==> src/rtl/clock_ctrl_pkg.sv <==
// Shared types and constants for the HH:MM:SS clock controller.
//   mode_e      : controller mode encoding (RUN / SET_HOUR / SET_MIN)
//   *_MAX       : last BCD value of each counter before it wraps
//   bcd_at_max  : compare a BCD counter value against its last value
package clock_ctrl_pkg;

    typedef enum logic [1:0] {
        MODE_RUN      = 2'd0,
        MODE_SET_HOUR = 2'd1,
        MODE_SET_MIN  = 2'd2
    } mode_e;

    localparam logic [7:0] SEC_MAX  = 8'h59;
    localparam logic [7:0] MIN_MAX  = 8'h59;
    localparam logic [7:0] HOUR_MAX = 8'h23;

    function automatic logic bcd_at_max(input logic [7:0] value, input logic [7:0] max_value);
        return (value == max_value);
    endfunction

endpackage

==> src/rtl/clock_ctrl_btn_event.sv <==
// Push-button conditioner: 2-flop synchronizer, rising-edge detector and an
// optional hold/auto-repeat generator.
//   clk, rst : system clock, asynchronous active-high reset
//   btn      : raw asynchronous button level
//   press    : one-cycle press event (edge, or auto-repeat while held)
// The press event is combinational from registers so that the consumer,
// which registers it, acts on the 3rd clock edge after the raw input is
// first sampled high.
module btn_event #(
    parameter bit REPEAT_EN = 1'b0,
    parameter int HOLD_CYC  = 8,
    parameter int REP_CYC   = 4
) (
    input  logic clk,
    input  logic rst,
    input  logic btn,
    output logic press
);

    localparam int CMAX = (HOLD_CYC > REP_CYC) ? HOLD_CYC : REP_CYC;
    localparam int CW   = $clog2(CMAX + 1);

    logic          sync1_r;
    logic          sync2_r;
    logic          prev_r;
    logic [CW-1:0] hold_cnt_r;
    logic          rep_phase_r;
    logic          rise_s;
    logic          rep_fire_s;

    // Synchronizer and edge-detect history.
    always_ff @(posedge clk or posedge rst) begin
        if (rst) begin
            sync1_r <= 1'b0;
            sync2_r <= 1'b0;
            prev_r  <= 1'b0;
        end else begin
            sync1_r <= btn;
            sync2_r <= sync1_r;
            prev_r  <= sync2_r;
        end
    end

    assign rise_s = sync2_r & ~prev_r;

    // hold_cnt_r equals the number of cycles the synchronized button has been
    // high (0 in the rising-edge cycle) until the first repeat; afterwards it
    // restarts at 1 after every repeat so it fires again REP_CYC cycles later.
    always_comb begin
        rep_fire_s = 1'b0;
        if (REPEAT_EN && sync2_r) begin
            if (!rep_phase_r) begin
                rep_fire_s = (hold_cnt_r == CW'(HOLD_CYC));
            end else begin
                rep_fire_s = (hold_cnt_r == CW'(REP_CYC));
            end
        end else begin
            rep_fire_s = 1'b0;
        end
    end

    // Hold / repeat timer, cleared whenever the button is released.
    always_ff @(posedge clk or posedge rst) begin
        if (rst) begin
            hold_cnt_r  <= '0;
            rep_phase_r <= 1'b0;
        end else if (!sync2_r) begin
            hold_cnt_r  <= '0;
            rep_phase_r <= 1'b0;
        end else if (rep_fire_s) begin
            hold_cnt_r  <= CW'(1);
            rep_phase_r <= 1'b1;
        end else if (REPEAT_EN) begin
            hold_cnt_r  <= hold_cnt_r + CW'(1);
            rep_phase_r <= rep_phase_r;
        end else begin
            hold_cnt_r  <= '0;
            rep_phase_r <= 1'b0;
        end
    end

    assign press = rise_s | rep_fire_s;

endmodule

==> src/rtl/clock_ctrl.sv <==
// Mode and timing controller for an HH:MM:SS clock built from BCD counters.
//   clk, rst   : system clock, asynchronous active-high reset
//   btn_mode   : raw mode button (RUN -> SET_HOUR -> SET_MIN -> RUN)
//   btn_inc    : raw increment button (auto-repeats while held)
//   sec_cnt    : BCD seconds from the seconds counter
//   min_cnt    : BCD minutes from the minutes counter
//   cnt_en     : enable to all counters (always 1)
//   sec_step   : one-cycle carry-in to the seconds counter
//   min_step   : one-cycle carry-in to the minutes counter
//   hour_step  : one-cycle carry-in to the hours counter
//   sec_clr    : one-cycle clear of the seconds counter on return to RUN
//   mode       : current mode
//   blink      : display gate for the field being set
module clock_ctrl
    import clock_ctrl_pkg::*;
#(
    parameter int TICK_DIV = 100000000,
    parameter int HOLD_CYC = 50000000,
    parameter int REP_CYC  = 10000000
) (
    input  logic       clk,
    input  logic       rst,
    input  logic       btn_mode,
    input  logic       btn_inc,
    input  logic [7:0] sec_cnt,
    input  logic [7:0] min_cnt,
    output logic       cnt_en,
    output logic       sec_step,
    output logic       min_step,
    output logic       hour_step,
    output logic       sec_clr,
    output logic [1:0] mode,
    output logic       blink
);

    localparam int PW   = $clog2(TICK_DIV);
    localparam int HALF = TICK_DIV / 2;
    localparam int BW   = $clog2(HALF + 1);

    mode_e         mode_r,  mode_n;
    logic [PW-1:0] presc_r, presc_n;
    logic [BW-1:0] blk_r,   blk_n;
    logic          blink_r, blink_n;
    logic          sec_r,   sec_n;
    logic          min_r,   min_n;
    logic          hour_r,  hour_n;
    logic          clr_r,   clr_n;
    logic          en_r;
    logic          mode_evt_s;
    logic          inc_evt_s;
    logic          tick_s;
    logic          blk_wrap_s;

    btn_event #(
        .REPEAT_EN (1'b0),
        .HOLD_CYC  (HOLD_CYC),
        .REP_CYC   (REP_CYC)
    ) u_btn_mode (
        .clk   (clk),
        .rst   (rst),
        .btn   (btn_mode),
        .press (mode_evt_s)
    );

    btn_event #(
        .REPEAT_EN (1'b1),
        .HOLD_CYC  (HOLD_CYC),
        .REP_CYC   (REP_CYC)
    ) u_btn_inc (
        .clk   (clk),
        .rst   (rst),
        .btn   (btn_inc),
        .press (inc_evt_s)
    );

    assign tick_s     = (presc_r == PW'(TICK_DIV - 1));
    assign blk_wrap_s = (blk_r == BW'(HALF - 1));

    // Mode FSM next state, prescaler, blink divider and step pulses.
    // A mode event always wins: the coincident tick or inc event is dropped.
    always_comb begin
        mode_n  = mode_r;
        presc_n = presc_r;
        blk_n   = blk_r;
        blink_n = blink_r;
        sec_n   = 1'b0;
        min_n   = 1'b0;
        hour_n  = 1'b0;
        clr_n   = 1'b0;
        case (mode_r)
            MODE_RUN: begin
                blink_n = 1'b1;
                if (mode_evt_s) begin
                    mode_n  = MODE_SET_HOUR;
                    presc_n = '0;
                    blk_n   = '0;
                end else if (tick_s) begin
                    presc_n = '0;
                    sec_n   = 1'b1;
                    min_n   = bcd_at_max(sec_cnt, SEC_MAX);
                    hour_n  = bcd_at_max(sec_cnt, SEC_MAX) & bcd_at_max(min_cnt, MIN_MAX);
                end else begin
                    presc_n = presc_r + PW'(1);
                end
            end
            MODE_SET_HOUR, MODE_SET_MIN: begin
                presc_n = '0;
                if (mode_evt_s) begin
                    blink_n = 1'b1;
                    blk_n   = '0;
                    if (mode_r == MODE_SET_HOUR) begin
                        mode_n = MODE_SET_MIN;
                    end else begin
                        mode_n = MODE_RUN;
                        clr_n  = 1'b1;
                    end
                end else begin
                    if (blk_wrap_s) begin
                        blink_n = ~blink_r;
                        blk_n   = '0;
                    end else begin
                        blk_n = blk_r + BW'(1);
                    end
                    if (mode_r == MODE_SET_HOUR) begin
                        hour_n = inc_evt_s;
                    end else begin
                        min_n = inc_evt_s;
                    end
                end
            end
            default: begin
                mode_n  = MODE_RUN;
                presc_n = '0;
                blk_n   = '0;
                blink_n = 1'b1;
            end
        endcase
    end

    // State and registered outputs.
    always_ff @(posedge clk or posedge rst) begin
        if (rst) begin
            mode_r  <= MODE_RUN;
            presc_r <= '0;
            blk_r   <= '0;
            blink_r <= 1'b1;
            sec_r   <= 1'b0;
            min_r   <= 1'b0;
            hour_r  <= 1'b0;
            clr_r   <= 1'b0;
            en_r    <= 1'b1;
        end else begin
            mode_r  <= mode_n;
            presc_r <= presc_n;
            blk_r   <= blk_n;
            blink_r <= blink_n;
            sec_r   <= sec_n;
            min_r   <= min_n;
            hour_r  <= hour_n;
            clr_r   <= clr_n;
            en_r    <= 1'b1;
        end
    end

    assign cnt_en    = en_r;
    assign sec_step  = sec_r;
    assign min_step  = min_r;
    assign hour_step = hour_r;
    assign sec_clr   = clr_r;
    assign mode      = mode_r;
    assign blink     = blink_r;

endmodule

==> config.mk <==
export PLATFORM = asap7
export DESIGN_NAME = clock_ctrl
export DESIGN_NICKNAME = d
export VERILOG_FILES = /design/src/rtl/clock_ctrl_pkg.sv /design/src/rtl/clock_ctrl_btn_event.sv /design/src/rtl/clock_ctrl.sv
export SDC_FILE = /design/constraint.sdc
export NUM_CORES = 1
export LEC_CHECK = 0
export BUFFER_PORTS_ARGS = -buffer_cell BUFx2_ASAP7_75t_R
export CAP_MARGIN = 20
export CORE_ASPECT_RATIO = 1.25
export CORE_UTILIZATION = 36
export CORNER = BC
export CTS_CLUSTER_DIAMETER = 5
export CTS_CLUSTER_SIZE = 24
export DETAILED_ROUTE_END_ITERATION = 10
export HOLD_SLACK_MARGIN = 10.0
export PLACE_DENSITY = 0.54
export SYNTH_ARGS = -nofsm -noshare
export SYNTH_HDL_FRONTEND = slang
export SYNTH_SLANG_ARGS = --single-unit
==> constraint.sdc <==
# times in ps, capacitances in fF
create_clock -name clk -period 330 [get_ports clk]
set_input_delay 0 -clock clk [delete_from_list [all_inputs] [get_ports clk]]
set_output_delay 0 -clock clk [all_outputs]
set_load 0.5 [all_outputs]
# Word level (Yosys, flattened, before mapping)
# Index checks and enable logic that the tools add are counted.
# W data, S select, Z words.
[totals] regBits=93 in_bits=20 out_inout_bits=8 word_cells=77
[classes] addsub=3 n_eq_ne=12 muxes=36 n_bitwise=7 n_reduce_logical=3
[ops] cell="$mux W26" count=5
[ops] cell="$mux W27" count=3
[ops] cell="$add A26 B1 Y26 const B" count=2
[ops] cell="$eq A26 B26 Y1 const B" count=2
[ops] cell="$pmux W26 S2" count=1
[ops] cell="$add A27 B1 Y27 const B" count=1
[ops] cell="$eq A27 B27 Y1 const B" count=1
[ops] cell="$eq A26 B24 Y1 const B" count=1
[ops] cell="$mux W1" count=21
[ops] cell="$eq A8 B7 Y1 const B" count=2
[ops] cell="$mux W2" count=3
[ops] cell="$ne A2 B1 Y1 const B" count=2
[ops] cell="$pmux W1 S2" count=2
[ops] cell="$pmux W2 S2" count=1
[ops] cell="$and A1 B1 Y1" count=3
[ops] cell="$ne A3 B2 Y1 const B" count=1
[ops] cell="$not A1 Y1" count=3
[ops] cell="$eq A2 B1 Y1 const B" count=1
[ops] cell="$eq A2 B2 Y1 const B" count=1
[ops] cell="$logic_not A2 Y1" count=1
[ops] cell="$ne A2 B2 Y1 const B" count=1
[ops] cell="$reduce_and A2 Y1" count=1
[ops] cell="$reduce_or A2 Y1" count=1
[ops] cell="$or A1 B1 Y1" count=1

# Longest topological paths before layout
# Gate-level depths: netlist (run 1).
[logic_depth] word_depth=7 depth_mapped=7 depth_no_buf=5

# Cells and area by module
# Synthesis (run 1) repeated with hierarchy kept, for this count alone.
[unflattened] cells_unflattened=443 hier_area_um2=69.284
[modules_own_cells] mod="clock_ctrl" n_inst=1 cells_each=292 area_per_inst_um2=45.490
[modules_own_cells] mod="btn_event at u_btn_inc" n_inst=1 cells_each=143 area_per_inst_um2=22.293
[modules_own_cells] mod="btn_event at u_btn_mode" n_inst=1 cells_each=8 area_per_inst_um2=1.502

# Least setup slack after synthesis (run 1)
# Ideal clock, no wire load.
[synth_timing] path_kind="reg2reg" startpoint="register u_btn_inc.hold_cnt_r[0]" endpoint="register u_btn_inc.hold_cnt_r[16]" t_arrival_ps=225.6 path_slack_ps=89.9 stages_incl_launch_ff=7 path_buffers=1 path_cell_list="DFFASRHQNx1 > OR5x1 > OR4x1 > BUFx3 > OR5x1 > XOR2x2 > AND2x4"
[synth_between] elab_chain_cells=5
[synth_lines] element="from (decl)" line_no="clock_ctrl_btn_event.sv:26" rtl="logic [CW-1:0] hold_cnt_r;"
[synth_lines] element="from (signal assigned)" line_no="clock_ctrl_btn_event.sv:74" rtl="hold_cnt_r <= hold_cnt_r + CW'(1);"
[synth_lines] element="parallel branches: the longest is 3 deep, another holds $add A26 B1 Y26"
[synth_lines] element="$mux W26 (*)" line_no="clock_ctrl_btn_event.sv:70" rtl="end else if (rep_fire_s) begin"
[synth_lines] element="$mux W26 (*)" line_no="clock_ctrl_btn_event.sv:67" rtl="end else if (!sync2_r) begin"
# Mark *: on every way between the ends.
# A chain may end at the register's enable or synchronous reset.

# Final worst setup path (run 1)
[layout_timing] startpoint="register blk_r[0]" endpoint="register blk_r[4]"
[layout_between] elab_chain_cells=4
[layout_lines] element="from (decl)" line_no="clock_ctrl.sv:42" rtl="logic [BW-1:0] blk_r, blk_n;"
[layout_lines] element="from (signal assigned)" line_no="clock_ctrl.sv:155" rtl="blk_r <= blk_n;"
[layout_lines] element="$add A26 B1 Y26 / $eq A26 B26 Y1 (equally long branches)" line_no="clock_ctrl.sv:122, clock_ctrl.sv:77"
[layout_lines] element="$mux W26 (*)" line_no="clock_ctrl.sv:118" rtl="if (blk_wrap_s) begin"
[layout_lines] element="$mux W26 (*)" line_no="clock_ctrl.sv:108" rtl="if (mode_evt_s) begin"
[layout_lines] element="$pmux W26 S2 (*)" line_no="clock_ctrl.sv:90" rtl="case (mode_r)"
# Mark *: on every way between the ends. The rest lies on a longest branch, timed or not.

==> results of run 1 <==
==> layout by cell type (no fill, tap or decap), types with 9 or more instances in the layout <==
master | netlist | final
TIEHIx1_ASAP7_75t_R | 1 | 94
DFFASRHQNx1_ASAP7_75t_R | 93 | 93
BUFx2_ASAP7_75t_R | 16 | 53
AND3x1_ASAP7_75t_R | 48 | 48
INVx1_ASAP7_75t_R | 32 | 31
OAI21x1_ASAP7_75t_R | 29 | 29
NAND2x1_ASAP7_75t_R | 28 | 28
AND2x2_ASAP7_75t_R | 26 | 26
OR3x1_ASAP7_75t_R | 26 | 26
OR4x1_ASAP7_75t_R | 25 | 25
XOR2x2_ASAP7_75t_R | 20 | 20
OR2x2_ASAP7_75t_R | 18 | 18
NOR2x1_ASAP7_75t_R | 12 | 12
OA211x2_ASAP7_75t_R | 11 | 11
AND4x1_ASAP7_75t_R | 11 | 11
BUFx4_ASAP7_75t_R | 0 | 9
==> cells by family after synthesis <==
logic type,share of synthesized area (%)
compound gates,8.71
xor+xnor,5.62
buf+inv,4.09
flops,51.5
other cells,0.0639
simple gates,30.0
==> registers in the layout, summed over array words and instances (netlist names) <==
name,count
u_btn_mode.sync2_r,1
blink,1
sec_step,1
u_btn_mode.prev_r,1
sec_clr,1
u_btn_inc.hold_cnt_r,26
u_btn_inc.prev_r,1
blk_r,26
u_btn_inc.sync2_r,1
u_btn_inc.rep_phase_r,1
hour_step,1
mode,2
presc_r,27
min_step,1
u_btn_mode.sync1_r,1
u_btn_inc.sync1_r,1
==> path summary, 6_finish.rpt <==
path	startpoint	to	slack, ps
max in group asynchronous	rst	presc_r[8]$_DFF_PP0_	237
max reg2reg	blk_r[0]$_DFFE_PP0P_	blk_r[4]$_DFFE_PP0P_	71
min	rst	u_btn_inc.hold_cnt_r[10]$_DFF_PP0_	9
min in group clk	sec_cnt[1]	hour_step$_DFF_PP0_	16
min reg2reg	u_btn_mode.sync1_r$_DFF_PP0_	u_btn_mode.sync2_r$_DFF_PP0_	31
max	blk_r[0]$_DFFE_PP0P_	blk_r[4]$_DFFE_PP0P_	71
==> report_power, final <==
part,switching [uW],internal (uW)
Combinational,104,64.2
Sequential,22.1,271
Clock,151,105
==> worst max-delay path: stages (launching register included) <==
cell and delay, ps:
DFFASRHQNx1_ASAP7_75t_R 57, OR5x1_ASAP7_75t_R 57, NOR2x1_ASAP7_75t_R 13, AND4x1_ASAP7_75t_R 27, OAI21x1_ASAP7_75t_R 44, OA211x2_ASAP7_75t_R 51
==> per-stage QoR <==
stage	power, uW	util (%)	cell area (sq um)	hold WS (ps)	setup slack (ps)
final	718	43.4	80.5	9.49	70.5
after global routing	746	43.4	80.5	14.1	62.0
after CTS	725	43.4	80.5	14.2	70.1
after detailed placement	465	41.4	76.6	1.12	74.3
after global placement	463	41.4	76.6	1.14	78.6
after floorplan	441	-	72.5	-9.97	86.5
==> final cells by class <==
class	instances	share of cell area, %
Tap cell	112	4.06
Multi-Input combinational cell	293	37.7
Sequential cell	93	43.8
Inverter	32	1.76
Timing Repair Buffer	56	5.15
Clock inverter	4	0.707
Tie cell	94	5.11
Clock buffer	12	1.67
==> metal layers <==
metal | wire (um) | vias to the layer above | part of all wire [%]
M7 | 0 | - | 0
M2 | 481 | 2626 | 40
M1 | - | 1716 | -
M3 | 634 | 161 | 52
M5 | 29 | 0 | 2.4
M6 | 0 | 0 | 0
M4 | 62 | 26 | 5.1
==> impl_metrics.prom, run 1 <==
# TYPE chip_impl_metric gauge
chip_impl_info{name="outcome",value="complete, no violations"} 1
chip_impl_metric{name="cts.reportedPaths.clkPinSlew",unit="ps"} 21
chip_impl_metric{name="crit_path_max_fanout",unit=""} 26
chip_impl_metric{name="avgViaCountPerCell",unit=""} 6.51
chip_impl_metric{name="globalplace.congestion",unit=""} 0.514
chip_impl_metric{name="synth.yosys.warnings",unit=""} 1
chip_impl_metric{name="post_drt_wl_per_cell",unit="um"} 1.74
chip_impl_metric{name="post_synthesis_sequential_area_ratio",unit="%"} 51.5
chip_impl_metric{name="post_cts_resize_count",unit=""} 0
chip_impl_metric{name="grt_pass1_vias",unit=""} 4187
chip_impl_metric{name="drt_wl_total",unit="mm"} 1.21
chip_impl_metric{name="layout.nets",unit=""} 599
chip_impl_metric{name="worst_slew_margin_rel",unit="%"} 36.6
chip_impl_metric{name="seq_area",unit="sq um"} 35.3
chip_impl_metric{name="syn_to_final_growth",unit="%"} 17.5
chip_impl_info{name="netlist.top_cell.by_area",value="DFFASRHQNx1_ASAP7_75t_R"} 1
chip_impl_metric{name="max_clock_freq",unit="GHz"} 3.85
chip_impl_metric{name="cts_max_level",unit=""} 3
chip_impl_metric{name="cts_buffers",unit=""} 9
chip_impl_info{name="post_synth_most_frequent_cells",value="93 x DFFASRHQNx1_ASAP7_75t_R, 48 x AND3x1_ASAP7_75t_R, 32 x INVx1_ASAP7_75t_R"} 1
chip_impl_metric{name="detailedPlacementHpwl",unit="um"} 853
chip_impl_metric{name="die_h",unit="um"} 17.4
chip_impl_metric{name="finalHoldViolCount",unit=""} 0
chip_impl_metric{name="multi_input_area",unit="sq um"} 30.4
chip_impl_metric{name="grt_first_pass_wirelength",unit="mm"} 1.99
chip_impl_metric{name="worstRegToRegCells",unit=""} 5
chip_impl_metric{name="setup_viol",unit=""} 0
chip_impl_info{name="synth_top_flop_cell",value="DFFASRHQNx1_ASAP7_75t_R"} 1
chip_impl_metric{name="worst_ir_drop_vdd",unit="V"} 0.00247
chip_impl_metric{name="boundaryPins",unit=""} 28
chip_impl_metric{name="async_flop_share",unit="%"} 100
chip_impl_metric{name="io_buffers",unit=""} 26
chip_impl_metric{name="timing.final.crit_period",unit="ps"} 259
chip_impl_metric{name="maximum_number_of_pins_on_one_net_before_global_route_repair",unit=""} 56
chip_impl_metric{name="synthesis.area_per_instance",unit="sq um"} 0.157
chip_impl_metric{name="n_antenna_cell",unit=""} 0
chip_impl_metric{name="worst_skew_pair.late_latency",unit="ps"} 51
chip_impl_metric{name="critical_path_required",unit="ps"} 376
chip_impl_metric{name="grtUsagem2",unit="%"} 13.4
chip_impl_metric{name="use_m4",unit="%"} 1.27
chip_impl_info{name="worst_setup_path_start_kind",value="flop"} 1
chip_impl_metric{name="timing.final.crit_share",unit="%"} 78.6
chip_impl_metric{name="syn-cell-area",unit="sq um"} 68.5
chip_impl_metric{name="number_of_pins_exceeding_their_max_slew_limit_in_the_final_report",unit=""} 0
chip_impl_info{name="hold_path.class",value="in2async"} 1
chip_impl_info{name="cts_tree",value="built"} 1
chip_impl_info{name="yosys-top-cells-area",value="DFFASRHQNx1_ASAP7_75t_R 52%, AND3x1_ASAP7_75t_R 6.1%, OAI21x1_ASAP7_75t_R 4.9%, XOR2x2_ASAP7_75t_R 4.7%, OR4x1_ASAP7_75t_R 3.7%"} 1
chip_impl_metric{name="row_count",unit=""} 56
chip_impl_metric{name="timing.max_cap.violations",unit=""} 0
chip_impl_metric{name="synth.lib_cells_used.distinct",unit=""} 32
chip_impl_metric{name="holdBufCountCts",unit=""} 26
chip_impl_metric{name="finish.cell_count_without_fillers",unit=""} 696
chip_impl_metric{name="yosysTopAreaCellShare",unit="%"} 51.5
chip_impl_metric{name="clock_skew",unit="ps"} 5.80
chip_impl_metric{name="detailroute.via_count",unit=""} 4529
chip_impl_metric{name="share_of_cells_above_drive_strength_1",unit="%"} 28.9
chip_impl_info{name="timing.setup.critical_path_class",value="reg2reg"} 1
chip_impl_info{name="cts.root.buffer_cell",value="BUFx4_ASAP7_75t_R"} 1
chip_impl_metric{name="fp.dieArea",unit="sq um"} 250
chip_impl_metric{name="grt_overflow_total",unit=""} 0
chip_impl_metric{name="clkSinkCount",unit=""} 93
chip_impl_metric{name="drt_iter0_drc",unit=""} 109
chip_impl_metric{name="globalRoutem3Util",unit="%"} 12.9
chip_impl_metric{name="worst_ep_arrival_time",unit="ps"} 305
chip_impl_metric{name="drc",unit=""} 0
chip_impl_metric{name="totalNegativeSetupSlack",unit="ps"} 0
chip_impl_metric{name="fillerInstances",unit=""} 934
chip_impl_metric{name="core-area",unit="sq um"} 185
chip_impl_info{name="endpoint_kind",value="flop"} 1
chip_impl_metric{name="drtPass1Iterations",unit=""} 4
chip_impl_metric{name="grt_usage",unit="%"} 6.08
chip_impl_metric{name="dpl.cell_count",unit=""} 654
chip_impl_info{name="synth_most_common_cell",value="DFFASRHQNx1_ASAP7_75t_R"} 1
chip_impl_metric{name="antenna_left",unit=""} 0
chip_impl_info{name="setup_repair_after_global_routing_missed_its_margin",value="false"} 1
chip_impl_metric{name="cellLeakagePower",unit="uW"} 0.0347
chip_impl_metric{name="chipWidth",unit="um"} 14.3
chip_impl_metric{name="cts_post_setup_buffers_inserted",unit=""} 0
chip_impl_metric{name="powerDensity",unit="mW/mm^2"} 8920
chip_impl_metric{name="worst-slew-pin-transition",unit="ps"} 203
chip_impl_metric{name="postSynthRegisterBits",unit=""} 93
chip_impl_info{name="global_route.peak_usage_layer",value="M2"} 1
chip_impl_metric{name="max-clock-path-buffers",unit=""} 2
chip_impl_metric{name="initial_utilization",unit="%"} 36.9
chip_impl_metric{name="syn-instance-count",unit=""} 437
(Power assumes the default switching activity.)
==> run 2: changes to the inputs <==
clock period = 240 ps   (was 330 ps; I/O delays follow)
==> impl_metrics.prom, run 2 (same netlist as run 1, synthesis figures left out) <==
# TYPE chip_impl_metric gauge
chip_impl_info{name="worst_setup_path_start_kind",value="flop"} 1
chip_impl_metric{name="powerDensity",unit="mW/mm^2"} 12000
chip_impl_metric{name="detailroute.via_count",unit=""} 4540
chip_impl_info{name="hold_path.class",value="in2reg"} 1
chip_impl_info{name="cp_top_family",value="simple AND/OR/NAND/NOR gates"} 1
chip_impl_metric{name="max-clock-path-buffers",unit=""} 2
chip_impl_metric{name="grt_usage",unit="%"} 6.31
chip_impl_metric{name="n_antenna_cell",unit=""} 0
chip_impl_metric{name="fp.dieArea",unit="sq um"} 250
chip_impl_metric{name="fillerInstances",unit=""} 952
chip_impl_info{name="mostFrequentLayoutCells",value="94 x TIEHIx1_ASAP7_75t_R, 93 x DFFASRHQNx1_ASAP7_75t_R, 55 x BUFx2_ASAP7_75t_R, 48 x AND3x1_ASAP7_75t_R, 32 x BUFx3_ASAP7_75t_R"} 1
chip_impl_metric{name="cellLeakagePower",unit="uW"} 0.0386
chip_impl_metric{name="dr_wl_m3",unit="um"} 648
chip_impl_metric{name="cts.reportedPaths.clkPinSlew",unit="ps"} 20
chip_impl_info{name="critical_path.slowest_cell",value="DFFASRHQNx1_ASAP7_75t_R"} 1
chip_impl_metric{name="critical_path_buf_inv_count",unit=""} 0
chip_impl_metric{name="die_h",unit="um"} 17.4
chip_impl_metric{name="share_of_cells_above_drive_strength_1",unit="%"} 32.5
chip_impl_metric{name="io_buffers",unit=""} 26
chip_impl_metric{name="timing.max_cap.violations",unit=""} 0
chip_impl_metric{name="antenna_left",unit=""} 0
chip_impl_metric{name="worstRegToRegCells",unit=""} 5
chip_impl_metric{name="boundaryPins",unit=""} 28
chip_impl_info{name="setup_repair_after_global_routing_missed_its_margin",value="false"} 1
chip_impl_metric{name="dr_wl_m4",unit="um"} 65
chip_impl_metric{name="row_count",unit=""} 56
chip_impl_metric{name="initial_utilization",unit="%"} 36.9
chip_impl_metric{name="drt_iter0_drc",unit=""} 75
chip_impl_metric{name="timing.final.crit_period",unit="ps"} 234
chip_impl_metric{name="drt_wl_total",unit="mm"} 1.23
chip_impl_info{name="cts.root.buffer_cell",value="BUFx4_ASAP7_75t_R"} 1
chip_impl_metric{name="grt_overflow_total",unit=""} 0
chip_impl_info{name="setup.worst_path.end",value="blk_r[21]$_DFFE_PP0P_"} 1
chip_impl_metric{name="largest_register_ff_count",unit=""} 27
chip_impl_metric{name="timing.final.crit_share",unit="%"} 97.4
chip_impl_metric{name="multi_input_area",unit="sq um"} 30.4
chip_impl_metric{name="worst_ep_arrival_time",unit="ps"} 269
chip_impl_metric{name="grt_pass1_vias",unit=""} 4426
chip_impl_metric{name="detailedPlacementHpwl",unit="um"} 884
chip_impl_metric{name="syn_to_final_growth",unit="%"} 21.1
chip_impl_metric{name="post-place-ws",unit="ps"} 8.64
chip_impl_metric{name="post_drt_wl_per_cell",unit="um"} 1.70
chip_impl_info{name="timing.critical_path.from",value="blk_r[1]$_DFFE_PP0P_"} 1
chip_impl_info{name="reg2reg_from",value="blk_r[1]$_DFFE_PP0P_"} 1
chip_impl_metric{name="setup_slack",unit="ps"} 6.18
chip_impl_metric{name="clock_skew",unit="ps"} 3.25
chip_impl_metric{name="finalHoldViolCount",unit=""} 0
chip_impl_info{name="critical_path.reg2reg.endpoint",value="blk_r[21]$_DFFE_PP0P_"} 1
chip_impl_info{name="largestRegisters",value="presc_r (27), blk_r (26), u_btn_inc.hold_cnt_r (26)"} 1
chip_impl_info{name="most_flop_heavy_register",value="presc_r"} 1
chip_impl_metric{name="number_of_pins_exceeding_their_max_slew_limit_in_the_final_report",unit=""} 0
chip_impl_metric{name="maximum_number_of_pins_on_one_net_before_global_route_repair",unit=""} 34
chip_impl_metric{name="worst-slew-pin-transition",unit="ps"} 114
chip_impl_info{name="crit_path_cell_trace",value="OR5x1 -> OR4x1 -> OR4x1 -> XOR2x2 -> AND2x2"} 1
chip_impl_metric{name="max_clock_freq",unit="GHz"} 4.28
chip_impl_metric{name="cts_buffers",unit=""} 9
chip_impl_metric{name="worst_skew_pair.late_latency",unit="ps"} 49
chip_impl_metric{name="reg2reg_slack",unit="ps"} 6
chip_impl_metric{name="clkSinkCount",unit=""} 93
chip_impl_info{name="crit_path_frequent_cell",value="OR4x1_ASAP7_75t_R"} 1
chip_impl_metric{name="p_total",unit="uW"} 994
chip_impl_metric{name="avgViaCountPerCell",unit=""} 6.24
chip_impl_info{name="hp-start",value="min_cnt[0]"} 1
chip_impl_info{name="final_common_cell",value="TIEHIx1_ASAP7_75t_R"} 1
chip_impl_metric{name="layout.nets",unit=""} 630
chip_impl_metric{name="post_cts_resize_count",unit=""} 0
chip_impl_metric{name="final_core_util",unit="%"} 44.7
chip_impl_info{name="cts_tree",value="built"} 1
chip_impl_info{name="endpoint_kind",value="flop"} 1
chip_impl_metric{name="crit_path_max_fanout",unit=""} 10
chip_impl_metric{name="slowest_delay",unit="ps"} 53
chip_impl_metric{name="critical_path_required",unit="ps"} 276
chip_impl_metric{name="core-area",unit="sq um"} 185
chip_impl_info{name="timing.setup.critical_path_class",value="reg2reg"} 1
chip_impl_metric{name="drc",unit=""} 0
chip_impl_metric{name="grt_first_pass_wirelength",unit="mm"} 2.07
chip_impl_metric{name="drtPass1Iterations",unit=""} 4
chip_impl_metric{name="worst_ir_drop_vdd",unit="V"} 0.00338
chip_impl_metric{name="setup_viol",unit=""} 0
chip_impl_metric{name="chipWidth",unit="um"} 14.3
chip_impl_metric{name="cts_max_level",unit=""} 3
chip_impl_metric{name="drt-m2-wl",unit="um"} 483
chip_impl_metric{name="totalNegativeSetupSlack",unit="ps"} 0
chip_impl_metric{name="worst_slew_margin_rel",unit="%"} 64.3
chip_impl_info{name="outcome",value="complete, no violations"} 1
chip_impl_metric{name="globalplace.congestion",unit=""} 0.521
chip_impl_metric{name="seq_area",unit="sq um"} 35.3
chip_impl_metric{name="worstSetupPathDepth",unit=""} 5
[run 2: cell type report]
cell class,instances,share of cell area [%]
Clock buffer,11,1.41
Clock inverter,5,0.510
Inverter,32,1.71
Multi-Input combinational cell,293,36.6
Sequential cell,93,42.5
Tap cell,112,3.94
Tie cell,94,4.96
Timing Repair Buffer,87,8.30
[run 2: metrics by stage]
stage	instances	hold WS (ps)	cell area (sq um)
detailed placement	682	1.13	79.2
CTS	726	12.3	82.8
global route	727	11.5	82.9
global placement	682	1.29	79.2
finish	727	14.1	82.9
floorplan	530	-9.97	72.5
[run 2: worst min path at each step]
stage / to / cells after the start
after floorplan: u_btn_inc.sync1_r$_DFF_PP0_ / 0
after global placement: u_btn_mode.sync1_r$_DFF_PP0_ / 1
after detailed placement: u_btn_mode.sync1_r$_DFF_PP0_ / 1
after CTS: hour_step$_DFF_PP0_ / 6
after global routing: hour_step$_DFF_PP0_ / 6
final: hour_step$_DFF_PP0_ / 6
[run 2: power breakdown]
part	total [uW]	internal [uW]	switching [uW]
Clock	331	127	204
Sequential	393	373	20.2
Combinational	269	111	159
Total	994	611	383
[run 2: worst register-to-register path: stages, from the launching register on]
cell and delay (ps):
DFFASRHQNx1_ASAP7_75t_R 53, OR5x1_ASAP7_75t_R 42, OR4x1_ASAP7_75t_R 28, OR4x1_ASAP7_75t_R 48
XOR2x2_ASAP7_75t_R 35, AND2x2_ASAP7_75t_R 14
[run 2: timing repair]
action / in CTS / in global routing
setup buffers: 0 / 1
hold buffers: 28 / 0
hold endpoints to repair: 43 / 0
endpoints found under the setup margin: 0 / 1
[run 2: metal layers]
metal	vias up	part of all wire (%)	global-route usage [%]
M6	0	0	0
M4	41	5.3	1.65
M2	2579	39	13.6
M7	-	0	0
M1	1778	-	-
M3	142	53	13.4
M5	0	2.9	2.18
==> run 3: changes to the inputs <==
PLACE_DENSITY = default   (was 0.54)
==> impl_metrics.prom, run 3 (same netlist as run 1, synthesis figures left out) <==
# TYPE chip_impl_metric gauge
chip_impl_info{name="outcome",value="complete, no violations"} 1
chip_impl_metric{name="grt_first_pass_wirelength",unit="mm"} 2.09
chip_impl_metric{name="worst_skew_pair.late_latency",unit="ps"} 51
chip_impl_metric{name="critical_path_buf_inv_count",unit=""} 0
chip_impl_metric{name="io_buffers",unit=""} 26
chip_impl_metric{name="die_h",unit="um"} 17.4
chip_impl_metric{name="dpl.cell_count",unit=""} 690
chip_impl_metric{name="drc",unit=""} 0
chip_impl_metric{name="worstRegToRegCells",unit=""} 5
chip_impl_info{name="setup_repair_after_global_routing_missed_its_margin",value="false"} 1
chip_impl_metric{name="largest_register_ff_count",unit=""} 27
chip_impl_metric{name="crit_path_max_fanout",unit=""} 15
chip_impl_metric{name="drt_wl_total",unit="mm"} 1.24
chip_impl_metric{name="drtPass1Iterations",unit=""} 3
chip_impl_metric{name="post-place-ws",unit="ps"} 10.2
chip_impl_metric{name="worst_slew_margin_rel",unit="%"} 59.9
chip_impl_metric{name="antenna_left",unit=""} 0
chip_impl_metric{name="share_of_cells_above_drive_strength_1",unit="%"} 33.5
chip_impl_metric{name="cts_post_setup_buffers_inserted",unit=""} 0
chip_impl_metric{name="post_drt_wl_per_cell",unit="um"} 1.68
chip_impl_metric{name="max_clock_freq",unit="GHz"} 4.25
chip_impl_metric{name="worst_ep_arrival_time",unit="ps"} 273
chip_impl_info{name="mostFrequentLayoutCells",value="94 x TIEHIx1_ASAP7_75t_R, 93 x DFFASRHQNx1_ASAP7_75t_R, 56 x BUFx2_ASAP7_75t_R, 48 x AND3x1_ASAP7_75t_R, 40 x BUFx3_ASAP7_75t_R"} 1
chip_impl_metric{name="fp.dieArea",unit="sq um"} 250
chip_impl_info{name="critical_path.slowest_cell",value="DFFASRHQNx1_ASAP7_75t_R"} 1
chip_impl_info{name="timing.critical_path.from",value="presc_r[4]$_DFF_PP0_"} 1
chip_impl_metric{name="cts.reportedPaths.clkPinSlew",unit="ps"} 22
chip_impl_metric{name="grt_pass1_vias",unit=""} 4502
chip_impl_metric{name="worstSetupPathDepth",unit=""} 5
chip_impl_info{name="hp-start",value="min_cnt[0]"} 1
chip_impl_metric{name="timing.final.crit_share",unit="%"} 98.0
chip_impl_metric{name="timing.max_cap.violations",unit=""} 0
chip_impl_info{name="endpoint_kind",value="flop"} 1
chip_impl_metric{name="maximum_number_of_pins_on_one_net_before_global_route_repair",unit=""} 38
chip_impl_info{name="final_common_cell",value="TIEHIx1_ASAP7_75t_R"} 1
chip_impl_metric{name="slowest_delay",unit="ps"} 51
chip_impl_metric{name="initial_utilization",unit="%"} 36.9
chip_impl_metric{name="critical_path_required",unit="ps"} 278
chip_impl_metric{name="cts_max_level",unit=""} 3
chip_impl_info{name="largestRegisters",value="presc_r (27), blk_r (26), u_btn_inc.hold_cnt_r (26)"} 1
chip_impl_info{name="cts.root.buffer_cell",value="BUFx4_ASAP7_75t_R"} 1
chip_impl_metric{name="finalHoldViolCount",unit=""} 0
chip_impl_metric{name="chipWidth",unit="um"} 14.3
chip_impl_metric{name="row_count",unit=""} 56
chip_impl_metric{name="detailedPlacementHpwl",unit="um"} 905
chip_impl_info{name="worst_setup_path_start_kind",value="flop"} 1
chip_impl_metric{name="cts_buffers",unit=""} 9
chip_impl_metric{name="clock_skew",unit="ps"} 4.35
chip_impl_metric{name="grt_overflow_total",unit=""} 0
chip_impl_metric{name="core-area",unit="sq um"} 185
chip_impl_metric{name="worst_ir_drop_vdd",unit="V"} 0.00371
chip_impl_info{name="setup.worst_path.end",value="presc_r[23]$_DFF_PP0_"} 1
chip_impl_metric{name="grt_usage",unit="%"} 6.33
chip_impl_info{name="critical_path.reg2reg.endpoint",value="presc_r[23]$_DFF_PP0_"} 1
chip_impl_info{name="cp_top_family",value="simple AND/OR/NAND/NOR gates"} 1
chip_impl_info{name="hold_path.class",value="in2reg"} 1
chip_impl_metric{name="cellLeakagePower",unit="uW"} 0.0398
chip_impl_metric{name="layout.nets",unit=""} 639
chip_impl_metric{name="setup_viol",unit=""} 0
chip_impl_metric{name="drt_iter0_drc",unit=""} 122
chip_impl_metric{name="worst-slew-pin-transition",unit="ps"} 128
chip_impl_metric{name="totalNegativeSetupSlack",unit="ps"} 0
chip_impl_metric{name="avgViaCountPerCell",unit=""} 6.29
chip_impl_metric{name="finish.cell_count_without_fillers",unit=""} 736
chip_impl_metric{name="detailroute.via_count",unit=""} 4631
chip_impl_metric{name="number_of_pins_exceeding_their_max_slew_limit_in_the_final_report",unit=""} 0
chip_impl_info{name="reg2reg_from",value="presc_r[4]$_DFF_PP0_"} 1
chip_impl_info{name="cts_tree",value="built"} 1
chip_impl_info{name="timing.setup.critical_path_class",value="reg2reg"} 1
chip_impl_info{name="most_flop_heavy_register",value="presc_r"} 1
chip_impl_metric{name="globalplace.congestion",unit=""} 0.536
chip_impl_metric{name="boundaryPins",unit=""} 28
chip_impl_metric{name="clkSinkCount",unit=""} 93
chip_impl_metric{name="reg2reg_slack",unit="ps"} 5
chip_impl_metric{name="powerDensity",unit="mW/mm^2"} 12300
chip_impl_metric{name="setup_slack",unit="ps"} 4.78
chip_impl_metric{name="timing.final.crit_period",unit="ps"} 235
chip_impl_metric{name="n_antenna_cell",unit=""} 0
chip_impl_metric{name="syn_to_final_growth",unit="%"} 23.0
chip_impl_metric{name="p_total",unit="uW"} 1040
chip_impl_metric{name="max-clock-path-buffers",unit=""} 2
chip_impl_info{name="crit_path_cell_trace",value="OR5x2 -> OR4x2 -> OR3x1 -> XOR2x2 -> AND2x2"} 1
## run 3: cell types whose count changed in the layout (fill, tap and decap cells not counted), moves of 2 or more
cell and change:
BUFx3_ASAP7_75t_R +8, CKINVDCx5p33_ASAP7_75t_R +2, INVx3_ASAP7_75t_R -2, INVx5_ASAP7_75t_R +2
## run 3: per-layer routing
metal / wire length, um / GRT usage (%)
M4: 67 / 1.35
M2: 472 / 13.4
M7: 0 / 0
M5: 30 / 1.97
M3: 667 / 14.0
M6: 0 / 0
## run 3: cell type report
cell class	instances	area, sq um
tie cells	94	4.11
well taps	112	3.27
fillers	916	101
multi-input cells	293	30.4
flip-flops and latches	93	35.3
repair buffers	96	7.58
clock buffers	10	1.15
inverters	32	1.41
clock inverters	6	1.04
## run 3: report_power, final
part	switching, uW	internal (uW)
Combinational	162	119
Sequential	18.3	373
Clock	226	140
## run 3: what timing repair did
action,4_1_cts,5_1_grt
hold buffers,30,0
setup endpoints to repair,0,0
gates resized for setup,0,0
endpoints found under the hold margin,42,0
## run 3: metrics by stage
| step | util (%) | hold slack, ps | instance area (sq um) |
|---|---|---|---|
| after CTS | 45.4 | 10.6 | 84.2 |
| after global placement | 43.1 | 1.12 | 79.8 |
| final | 45.4 | 12.1 | 84.2 |
| after global routing | 45.4 | 11.5 | 84.2 |
| after floorplan | - | -9.97 | 72.5 |
| after detailed placement | 43.1 | 1.17 | 79.8 |
## run 3: worst min-delay path by stage
stage	endpoint	slack, ps	depth (start not counted)
after floorplan	u_btn_inc.sync1_r$_DFF_PP0_	-10	0
after global routing	hour_step$_DFF_PP0_	12	6
after CTS	hour_step$_DFF_PP0_	11	6
after detailed placement	u_btn_inc.sync1_r$_DFF_PP0_	1	1
final	hour_step$_DFF_PP0_	12	6
after global placement	u_btn_mode.sync1_r$_DFF_PP0_	1	1
## run 3: worst reg2reg max path, stage delays in order, from the launching register on
cell and delay (ps):
DFFASRHQNx1_ASAP7_75t_R 51, OR5x2_ASAP7_75t_R 42, OR4x2_ASAP7_75t_R 50, OR3x1_ASAP7_75t_R 38, XOR2x2_ASAP7_75t_R 28, AND2x2_ASAP7_75t_R 14
